**src/rtl/trng_arbiter.sv**
```systemverilog
// trng_arbiter: round-robin scheduler sharing one 256-bit TRNG core among N requesters.
// Each grant kicks the core, waits for its rdy handshake, then streams all eight words.
module trng_arbiter #(
  parameter int N       = 4,
  parameter int TIMEOUT = 64,
  parameter int IDW     = $clog2(N)
) (
  input  logic           clk,
  input  logic           rst_n,
  input  logic [N-1:0]   req,
  output logic [N-1:0]   gnt,
  output logic [31:0]    dout,
  output logic           dout_valid,
  output logic           dout_last,
  output logic [IDW-1:0] dout_id,
  output logic           err,
  output logic           busy,
  output logic           trng_en,
  output logic           trng_rd_en,
  output logic [2:0]     trng_addr,
  input  logic [31:0]    trng_out,
  input  logic           trng_rdy
);

  localparam int WDW = $clog2(TIMEOUT + 1);

  typedef enum logic [2:0] {
    IDLE,
    KICK,
    WAIT_LOW,
    WAIT_HIGH,
    READ,
    DONE
  } state_t;

  state_t         state_q;
  logic [N-1:0]   gnt_q;
  logic [IDW-1:0] ptr_q;
  logic [IDW-1:0] dout_id_q;
  logic [WDW-1:0] wdog_q;
  logic           trng_en_q;
  logic           trng_rd_en_q;
  logic [2:0]     trng_addr_q;
  logic           dout_valid_q;
  logic           dout_last_q;
  logic           err_q;

  logic [IDW-1:0] winner_d;
  logic [IDW-1:0] idx_d;
  logic [N-1:0]   onehot_d;

  // Search upward from pointer+1 with wrap; the descending loop lets the nearest requester win
  always_comb begin
    winner_d = ptr_q;
    idx_d    = '0;
    for (int i = N; i >= 1; i--) begin
      idx_d = IDW'((int'(ptr_q) + i) % N);
      if (req[idx_d]) begin
        winner_d = idx_d;
      end
    end
  end

  assign onehot_d = {{(N-1){1'b0}}, 1'b1} << winner_d;

  // Main control FSM: grant, kick the core, guard the handshake with a watchdog, read eight words
  always_ff @(posedge clk or negedge rst_n) begin
    if (!rst_n) begin
      state_q      <= IDLE;
      gnt_q        <= '0;
      ptr_q        <= IDW'(N - 1);
      dout_id_q    <= '0;
      wdog_q       <= '0;
      trng_en_q    <= 1'b0;
      trng_rd_en_q <= 1'b0;
      trng_addr_q  <= 3'd0;
      dout_valid_q <= 1'b0;
      dout_last_q  <= 1'b0;
      err_q        <= 1'b0;
    end else begin
      trng_en_q    <= 1'b0;
      err_q        <= 1'b0;
      dout_valid_q <= trng_rd_en_q;
      dout_last_q  <= trng_rd_en_q && (trng_addr_q == 3'd7);
      case (state_q)
        IDLE: begin
          if ((|req) && trng_rdy) begin
            gnt_q     <= onehot_d;
            dout_id_q <= winner_d;
            ptr_q     <= winner_d;
            trng_en_q <= 1'b1;
            state_q   <= KICK;
          end
        end
        KICK: begin
          wdog_q  <= WDW'(1);
          state_q <= WAIT_LOW;
        end
        WAIT_LOW: begin
          if (wdog_q == WDW'(TIMEOUT - 1)) begin
            err_q   <= 1'b1;
            gnt_q   <= '0;
            state_q <= IDLE;
          end else begin
            wdog_q <= wdog_q + WDW'(1);
            if (!trng_rdy) begin
              state_q <= WAIT_HIGH;
            end
          end
        end
        WAIT_HIGH: begin
          if (trng_rdy) begin
            trng_rd_en_q <= 1'b1;
            trng_addr_q  <= 3'd0;
            state_q      <= READ;
          end else if (wdog_q == WDW'(TIMEOUT - 1)) begin
            err_q   <= 1'b1;
            gnt_q   <= '0;
            state_q <= IDLE;
          end else begin
            wdog_q <= wdog_q + WDW'(1);
          end
        end
        READ: begin
          if (trng_addr_q == 3'd7) begin
            trng_rd_en_q <= 1'b0;
            trng_addr_q  <= 3'd0;
            state_q      <= DONE;
          end else begin
            trng_addr_q <= trng_addr_q + 3'd1;
          end
        end
        DONE: begin
          gnt_q   <= '0;
          state_q <= IDLE;
        end
        default: begin
          gnt_q   <= '0;
          state_q <= IDLE;
        end
      endcase
    end
  end

  assign gnt        = gnt_q;
  assign dout       = trng_out;
  assign dout_valid = dout_valid_q;
  assign dout_last  = dout_last_q;
  assign dout_id    = dout_id_q;
  assign err        = err_q;
  assign busy       = (state_q != IDLE);
  assign trng_en    = trng_en_q;
  assign trng_rd_en = trng_rd_en_q;
  assign trng_addr  = trng_addr_q;

endmodule

```
**config.mk**
```make
export PLATFORM = asap7
export DESIGN_NAME = trng_arbiter
export DESIGN_NICKNAME = d
export VERILOG_FILES = /design/src/rtl/trng_arbiter.sv
export SDC_FILE = /design/constraint.sdc
export NUM_CORES = 1
export LEC_CHECK = 0
export BUFFER_PORTS_ARGS = -buffer_cell BUFx2_ASAP7_75t_R
export CORE_UTILIZATION = 29
export CORNER = BC
export CTS_CLUSTER_SIZE = 24
export DETAILED_ROUTE_END_ITERATION = 6
export GPL_TIMING_DRIVEN = 0
export PLACE_DENSITY = 0.52
export SYNTH_ARGS = -nofsm -noshare
export SYNTH_HDL_FRONTEND = slang
export SYNTH_SLANG_ARGS = --single-unit
export TNS_END_PERCENT = 5
```
**constraint.sdc**
```tcl
# times in ps, capacitances in fF
create_clock -name clk -period 216 [get_ports clk]
set_input_delay 54 -clock clk [delete_from_list [all_inputs] [get_ports clk]]
set_output_delay 54 -clock clk [all_outputs]
set_load 2 [all_outputs]
```
# After elaboration in Yosys (flattened, before gate mapping)

Cells that the tools add are included.

Flip-flop bits (word level): 26
Output and inout port bits: 47

$add $sub $neg: 6
$lt $le $gt $ge: 4
Equal/unequal tests: 12
Shifts and indexed selects: 1
Mux-type cells: 37
Bitwise logic cells: 1
Reductions and logical operators: 14

Operators with widths:

| cell                                                                          | number |
|---|---|
| 3-bit two-way mux                                                             | 8 |
| 7-bit case mux with 3 select lines                                            | 1 |
| 4-bit case mux with 4 select lines                                            | 1 |
| 3-bit case mux with 5 select lines                                            | 1 |
| 7-bit two-way mux                                                             | 2 |
| 2-bit by 3-bit less-than comparator with 1-bit output (second input constant) | 4 |
| 4-bit two-way mux                                                             | 3 |
| 1-bit two-way mux                                                             | 10 |
| 1-bit binary-select mux with 2-bit select                                     | 4 |
| 2-bit two-way mux                                                             | 4 |
| 2-bit != test (second input constant)                                         | 4 |
| 7-bit by 1-bit adder with 7-bit output (second input constant)                | 1 |
| 7-bit by 6-bit equality test with 1-bit output (second input constant)        | 1 |
| 3-bit by 2-bit equality test with 1-bit output (second input constant)        | 2 |
| 3-bit equality test (second input constant)                                   | 2 |
| 3-bit != test (second input constant)                                         | 2 |
| 3-bit case mux with 2 select lines                                            | 1 |
| 2-bit AND reduction                                                           | 3 |
| 3-bit AND reduction                                                           | 2 |
| 3-bit nonzero test                                                            | 2 |
| 2-bit by 1-bit adder with 2-bit output (second input constant)                | 2 |
| 2-bit adder (second input constant)                                           | 2 |
| 1-bit case mux with 2 select lines                                            | 2 |
| 4-bit AND reduction                                                           | 1 |
| other kinds (9)                                                               | 10 |

# Longest topological paths before layout

Gate-level depths: netlist of run 1.

Word-level depth: 10
Gate-level depth with buffers: 8

# Worst setup path before layout of run 1

No wires, ideal clock.

Kind: register to register
Start: register state_q[1]
End: register gnt_q[0], in the netlist gnt[0]
Library setup time: 14.7 ps
Arrival: 171.0 ps
Required time: 201.3 ps
Path slack: 30.3 ps
Stages on the path, launching flop included: 6
Buffers on the path: 0
Clock period less this slack: 185.7 ps
Cell sequence: DFFASRHQNx1 > INVx1 > AND2x2 > AOI221x1 > NAND2x1 > OA21x2

Cells in the longest elaborated chain, start to end: 4
Elaborated cells between the ends (all ways): 11

RTL lines:

| what                                                                       | RTL line | text |
|---|---|---|
| start, declared                                                            | 36       | `state_t state_q;` |
| start signal, assigned                                                     | 69       | `state_q <= IDLE;` |
| start signal, assigned                                                     | 92       | `state_q <= KICK;` |
| start signal, assigned                                                     | 97       | `state_q <= WAIT_LOW;` |
| branches (longest 4 deep; another with 4-bit case mux with 4 select lines) | -        |  |
| end signal, assigned                                                       | 88       | `gnt_q <= onehot_d;` |
| end, declared                                                              | 37       | `logic [N-1:0] gnt_q;` |

Parallel ways; which one is timed is not known.
A chain may end at the register's enable or synchronous reset.

# Worst setup path after layout of run 1

Start: register state_q[2]
End: output port busy

Cells in the longest elaborated chain, start to end: 1

RTL lines:

| what               | RTL line | text |
|---|---|---|
| 3-bit nonzero test | 151      | `assign busy = (state_q != IDLE);` |
| end, declared      | 17       | `output logic busy,` |

Every way passes these cells.

==> summary.md, run 1 <==
| Metric | Value |
|---|---|
| Largest net degree at the start of global routing | `27` |
| Worst rel slew slack | `0.726` |
| Max Slew Vio Count | `0` |
| Async S/R FF share, synth | `1.00` |
| Endpoints failing setup | `0` |
| Root Buffer | `BUFx2` |
| Commonest non-fill, non-tap cell in the layout | `BUFx2` |
| DIE AREA | `~120 µm²` |
| Peak VDD IR | `about 6 mV` |
| Fin util | `0.398` |
| Crit. End Element | `output port` |
| DR vias | `approximately 1.9k` |
| Flops & latches, synth | `26` |
| Max-Cap Viols | `0` |
| # IOs | `86` |
| All-Layer GR Usage | `0.0480` |
| Antenna cell count | `0` |
| Max Clk Rate | `between 4000 and 5000 MHz` |
| Power Density | `33,700 mW/mm²` |
| Vias per cell | `~5.4` |
| Final ANT Viol Nets | `0` |
| Status | `complete, no violations` |
| Grt M4 use | `0.0291` |
| Slowest-stage cell, CP | `DFFASRHQNx1` |
| Fin Setup TNS | `0 ps` |
| Placement-stage worst setup slack | `just under 4 ps` |
| Reg-to-Reg Start | `state_q[2]` |
| Most used cell, CP | `BUFx3` |
| Fillers | `roughly 420` |
| Final worst setup slack | `approximately 10 ps` |
| Deepest clock path buffer count | `2` |
| Buf+Inv Stages, Crit Path | `4` |
| Layout Skew | `between 4 and 5 ps` |
| GRT Max-Usage Layer | `M2` |
| Seq/Total Area, Yosys | `0.407` |
| DRT Pass-1 Iters | `3` |
| Cts bufs inserted | `3` |
| CTS sink cnt | `26` |
| Reg2reg path depth | `7` |
| TritonCTS clock tree | `built` |
| # DRC | `0` |
| Most frequent cells in the layout | `89 x BUFx2, 26 x DFFASRHQNx1, 26 x TIEHIx1` |
| Mean Syn Cell Area | `about 0.13 µm²` |
| Clock transition at path regs | `between 30 and 40 ps` |
| Post-Syn Instances | `189` |
| Detail Placement HPWL | `between 300 and 400 µm` |
| CP peak stage delay | `roughly 45 ps` |
| Data required, critical path | `about 160 ps` |
| Max H-tree Level | `1` |
| Die Wd | `11.1 µm` |
| Area delta synth->final | `33.0%` |
| Final Cycle Share | `0.954` |
| Min-delay worst type | `in2async` |
| R2r setup slk | `between 10 and 15 ps` |
| Total gr overflow | `0` |
| Cell Rows | `33` |
| Initial core utilization | `0.299` |
| M3 GRT Util | `0.0862` |
| Predominant post-synthesis flop cell | `DFFASRHQNx1` |
| Nets | `319` |
| Core Box Area | `roughly 81 µm²` |
| M2 usage | `0.0961` |
| Top post-synthesis cells by area | `DFFASRHQNx1 41%, BUFx2 9.9%, OA21x2 5.5%` |
| Crit path DAT | `152 ps` |
| DR iter-0 viols | `57` |
| Yosys warns | `1` |
| Leading area contributor after synthesis | `DFFASRHQNx1` |
| Gp weighted congestion | `between 0.5 and 0.6` |
| Overall power | `between 1 and 1.5 mW` |
| Post-synth top area share | `0.407` |
| Kind of cell adding the most delay to the critical path | `buffers and inverters` |
| Worst Setup Start Kind | `flop` |
| Port bufs | `53` |
| WL/cell | `approximately 1.4 µm` |
| Fin crit period | `slightly above 200 ps` |
| Die height | `around 11 µm` |
| Crit-path cells | `BUFx3 > AND3x1 > BUFx3 > INVx1 > BUFx2` |
| Worst-margin pin slew | `about 88 ps` |
| Mapped cell area | `~24 µm²` |
| Worst-skew pair later-pin latency | `roughly 38 ps` |
| Share of layout cells above drive strength 1 | `0.466` |
| Critical path class | `reg2out` |
| Vias in the first global route | `1,847` |
| Post-cts hold buffer count | `0` |
| Pleak | `between 15 and 20 nW` |
| WL final | `roughly 500 µm` |
| Reg2reg end | `gnt[0]` |
| CP max FO | `2` |
| Post-synth cell types | `29` |
| RSZ-0062 raised after global routing | `no` |
| First-pass GRT wire length | `776 µm` |
| Fin. Hold Viols | `0` |
## sequential cells by signal, summed over array words and instances (netlist names)
| name | flops |
|---|---|
| dout_id | 2 |
| dout_last | 1 |
| dout_valid | 1 |
| err | 1 |
| gnt | 4 |
| ptr_q | 2 |
| state_q | 3 |
| trng_addr | 3 |
| trng_en | 1 |
| trng_rd_en | 1 |
| wdog_q | 7 |
## how the worst max path moves through the flow
stage | from | end | slack, ps | cells after the start
5_1_grt | state_q[2] | busy | 2 | 5
6_report | state_q[2] | busy | 10 | 5
3_5_place_dp | req[3] | gnt[0] | 4 | 6
3_3_place_gp | req[3] | gnt[0] | 3 | 6
2_1_floorplan | state_q[1] | gnt[0] | 30 | 5
4_1_cts | state_q[2] | gnt[0] | 6 | 7
## repair_timing
| item | 4_1_cts | 5_1_grt |
|---|---|---|
| endpoints found under the setup margin | 1 | 2 |
| setup buffers | 5 | 3 |
| pin swaps | 0 | 1 |
| resized for setup | 0 | 0 |
| cloned | 0 | 0 |
## through the flow
stage	area [µm²]	hold slack, ps	instances
after floorplan	25.3	28.2	214
after global routing	32.2	23.8	345
after detailed placement	31.1	38.5	333
after global placement	31.1	38.0	333
final	32.2	22.9	345
after CTS	31.9	24.2	342
## layout make-up
| class | instances | area, µm² | share of cell area |
|---|---|---|---|
| Multi-Input combinational cell | 97 | 10.2 | 0.316 |
| Tie cell | 26 | 1.14 | 0.0353 |
| Buffer | 38 | 2.90 | 0.0902 |
| Timing Repair Buffer | 61 | 4.56 | 0.142 |
| Tap cell | 66 | 1.92 | 0.0598 |
| Inverter | 27 | 1.22 | 0.0381 |
| Sequential cell | 26 | 9.86 | 0.306 |
| Clock buffer | 4 | 0.394 | 0.0122 |
## logic make-up after synthesis
group | share of synthesized area
and+or+nand+nor | 0.195
DFF | 0.407
buffers and inverters | 0.170
other | 0.00181
AOI/OAI and AO/OA | 0.226
## per-layer routing
metal  up-vias  share of wire  wire length [µm]
M3         120           0.44               217
M7           -              0                 0
M2         951           0.36               175
M4          52           0.11                55
M5           0          0.086                42
M6           0              0                 0
M1         746              -                 -
## power by group
group / switching [mW] / internal [mW] / leakage, nW
clock network: 0.0553 / 0.0399 / 0.283
registers: 0.0659 / 0.264 / 2.90
logic: 0.348 / 0.310 / 12.4
## Yosys cell counts, types with 2 or more instances
cell type,count
OR4x1,5
AND3x1,8
INVx1,25
OR3x1,8
BUFx2,33
AOI22x1,2
NOR2x1,5
NAND2x1,9
OAI21x1,8
AND2x2,4
OA21x2,13
AO21x2,2
OR2x2,3
BUFx3,4
AOI21x1,11
AO21x1,11
DFFASRHQNx1,26
(Power assumes the default switching activity.)
==> inputs of run 2 (changes only) <==
--- a/config.mk
+++ b/config.mk
@@ -6,6 +6,7 @@
 export NUM_CORES = 1
 export LEC_CHECK = 0
 export BUFFER_PORTS_ARGS = -buffer_cell BUFx2_ASAP7_75t_R
+export CAP_MARGIN = 15
 export CORE_UTILIZATION = 29
 export CORNER = BC
 export CTS_CLUSTER_SIZE = 24
==> constraint.sdc (replaced) <==
# times in ps, capacitances in fF
create_clock -name clk -period 250 [get_ports clk]
set_input_delay 62.5 -clock clk [delete_from_list [all_inputs] [get_ports clk]]
set_output_delay 62.5 -clock clk [all_outputs]
set_load 2 [all_outputs]
==> run 2 against run 1 <==
Net effect:
- sequential cell count unchanged
- highest routed layer unchanged
- total power down 18%
- first-iteration DRC count down 7.0%
- sequential share of layout area up 0.68 points
- hold slack better by 9.2 ps
- count of clock-buffer cells in the layout unchanged
- critical path type unchanged
- via count down 2.7%
- die area unchanged
- wire length down 2.6%
- critical endpoint unchanged
- design area down 2.2%
- clock skew down 0.32 ps
- cell count down 2.3%
==> summary.md, run 2 (synthesis results as in run 1) <==
| Metric | Value |
|---|---|
| CP peak stage delay | `45 ps (about the same)` |
| DIE AREA | `124 µm² (unchanged)` |
| Power Density | `28,300 mW/mm² (-16%)` |
| Worst-skew pair later-pin latency | `38 ps (about the same)` |
| Cell Rows | `33 (unchanged)` |
| Nets | `311 (-2.5%)` |
| Core Box Area | `80.8 µm² (unchanged)` |
| Slowest-stage cell, CP | `DFFASRHQNx1` |
| Worst-margin pin slew | `87.7 ps (-0.0431 ps)` |
| Kind of cell adding the most delay to the critical path | `buffers and inverters` |
| Antenna cell count | `0 (unchanged)` |
| Endpoints failing setup | `0 (unchanged)` |
| Fin. Hold Viols | `0 (unchanged)` |
| Pleak | `15.0 nW (-4.3%)` |
| DRT Pass-1 Iters | `3 (unchanged)` |
| Most frequent cells in the layout | `89 x BUFx2, 26 x DFFASRHQNx1, 26 x TIEHIx1` |
| TritonCTS clock tree | `built` |
| Reg2reg path depth | `5 (-2)` |
| RSZ-0062 raised after global routing | `no` |
| Share of layout cells above drive strength 1 | `0.450 (-0.0158)` |
| Largest net degree at the start of global routing | `27 (unchanged)` |
| Layout Skew | `3.82 ps (-0.317 ps)` |
| Post-CTS sizing | `0 (unchanged)` |
| Min-delay worst type | `in2async` |
| CTS sink cnt | `26 (unchanged)` |
| Crit-path cells | `BUFx3 > AND3x1 > BUFx3 > INVx1 > BUFx2` |
| First-pass GRT wire length | `764 µm (-1.5%)` |
| Commonest non-fill, non-tap cell in the layout | `BUFx2` |
| Max H-tree Level | `1 (unchanged)` |
| Gp weighted congestion | `0.520 (unchanged)` |
| Initial core utilization | `0.299 (unchanged)` |
| Detail Placement HPWL | `400 µm (unchanged)` |
| Worst rel slew slack | `0.726 (about the same)` |
| Area delta synth->final | `30.1%` |
| Data required, critical path | `188 ps (+25 ps)` |
| Peak VDD IR | `4.89 mV (-18%)` |
| Status | `complete, no violations` |
| WL/cell | `1.42 µm (-0.34%)` |
| Clock transition at path regs | `33 ps (about the same)` |
| Crit path DAT | `168 ps (+16 ps)` |
| Deepest clock path buffer count | `2 (unchanged)` |
| All-Layer GR Usage | `0.0471 (-0.000863)` |
| Max Slew Vio Count | `0 (unchanged)` |
| Worst Setup Start Kind | `flop` |
| Placed instance area | `31.1 µm² (unchanged)` |
| Buf+Inv Stages, Crit Path | `4 (unchanged)` |
| Root Buffer | `BUFx2` |
| Most used cell, CP | `BUFx3` |
| Design Area, Final | `31.5 µm² (-2.2%)` |
| Final ANT Viol Nets | `0 (unchanged)` |
| Max-Cap Viols | `0 (unchanged)` |
| Critical path class | `reg2out` |
| # IOs | `86 (unchanged)` |
| Fin crit period | `230 ps` |
| Reg-to-Reg Start | `state_q[1]` |
| CP max FO | `8 (+6)` |
| WL final | `478 µm (-2.6%)` |
| Overall power | `890 µW (-18%)` |
| Max FFs per register | `7 (unchanged)` |
| Port bufs | `53 (unchanged)` |
| Fin Setup TNS | `0 ps (unchanged)` |
| Vias in the first global route | `1,822 (-1.4%)` |
| Postcts setup bufs | `0 (-5)` |
| Most flops, register | `wdog_q` |
| Reg2reg end | `gnt[2]` |
| Die Wd | `11.1 µm (unchanged)` |
| Total gr overflow | `0 (unchanged)` |
| Vias per cell | `5.39 (-0.42%)` |
| Cts bufs inserted | `3 (unchanged)` |
| Post-cts hold buffer count | `0 (unchanged)` |
| Crit. End Element | `output port` |
| Final Cycle Share | `0.921` |
| DR iter-0 viols | `53 (-7.0%)` |
| DR vias | `1,818 (-2.7%)` |
| Max Clk Rate | `4350 MHz` |
| R2r setup slk | `46 ps (+33 ps)` |
| Die height | `11.1 µm (unchanged)` |
| # DRC | `0 (unchanged)` |
run 2: cell types whose count changed in the layout (fill, tap and decap cells not counted), sizes merged:
cell	change
BUF	-8
run 2: worst max path at each step:
| stage | start | cells after the start | endpoint |
|---|---|---|---|
| 6_report | state_q[2] | 5 | busy |
| 5_1_grt | state_q[2] | 5 | busy |
| 4_1_cts | state_q[2] | 5 | busy |
| 3_5_place_dp | req[3] | 6 | gnt[0] |
| 3_3_place_gp | req[3] | 6 | gnt[0] |
| 2_1_floorplan | req[3] | 5 | gnt[0] |
run 2: cell type report:
type	count	area, µm²
buffer	38	2.90
clock buffer	4	0.394
fill	422	49.4
inverter	27	1.22
multi-input combinational	97	10.2
sequential	26	9.86
tap	66	1.92
tie	26	1.14
timing repair buffer	53	3.86
run 2: metal layers:
layer	vias up	global-route usage	wire, µm
M7	-	0	0
M6	0	0	0
M5	0	0.0261	41
M4	52	0.0291	53
M3	114	0.0839	209
M2	922	0.0946	174
M1	730	-	-
run 2: report_power, final:
| group | internal (mW) | total, mW | switching, mW |
|---|---|---|---|
| Sequential | 0.228 | 0.289 | 0.0608 |
| Combinational | 0.233 | 0.520 | 0.286 |
| Clock | 0.0345 | 0.0817 | 0.0472 |
| Total | 0.496 | 0.890 | 0.394 |
run 2: per-stage QoR:
step | instances | util | hold WS (ps) | setup WS (ps)
2_1_floorplan | 214 | - | 36.7 | 56.3
3_3_place_gp | 333 | 0.385 | 38.0 | 28.3
3_5_place_dp | 333 | 0.385 | 38.5 | 29.4
4_1_cts | 337 | 0.389 | 32.7 | 18.4
5_1_grt | 337 | 0.389 | 32.3 | 10.3
6_report | 337 | 0.389 | 32.1 | 19.9
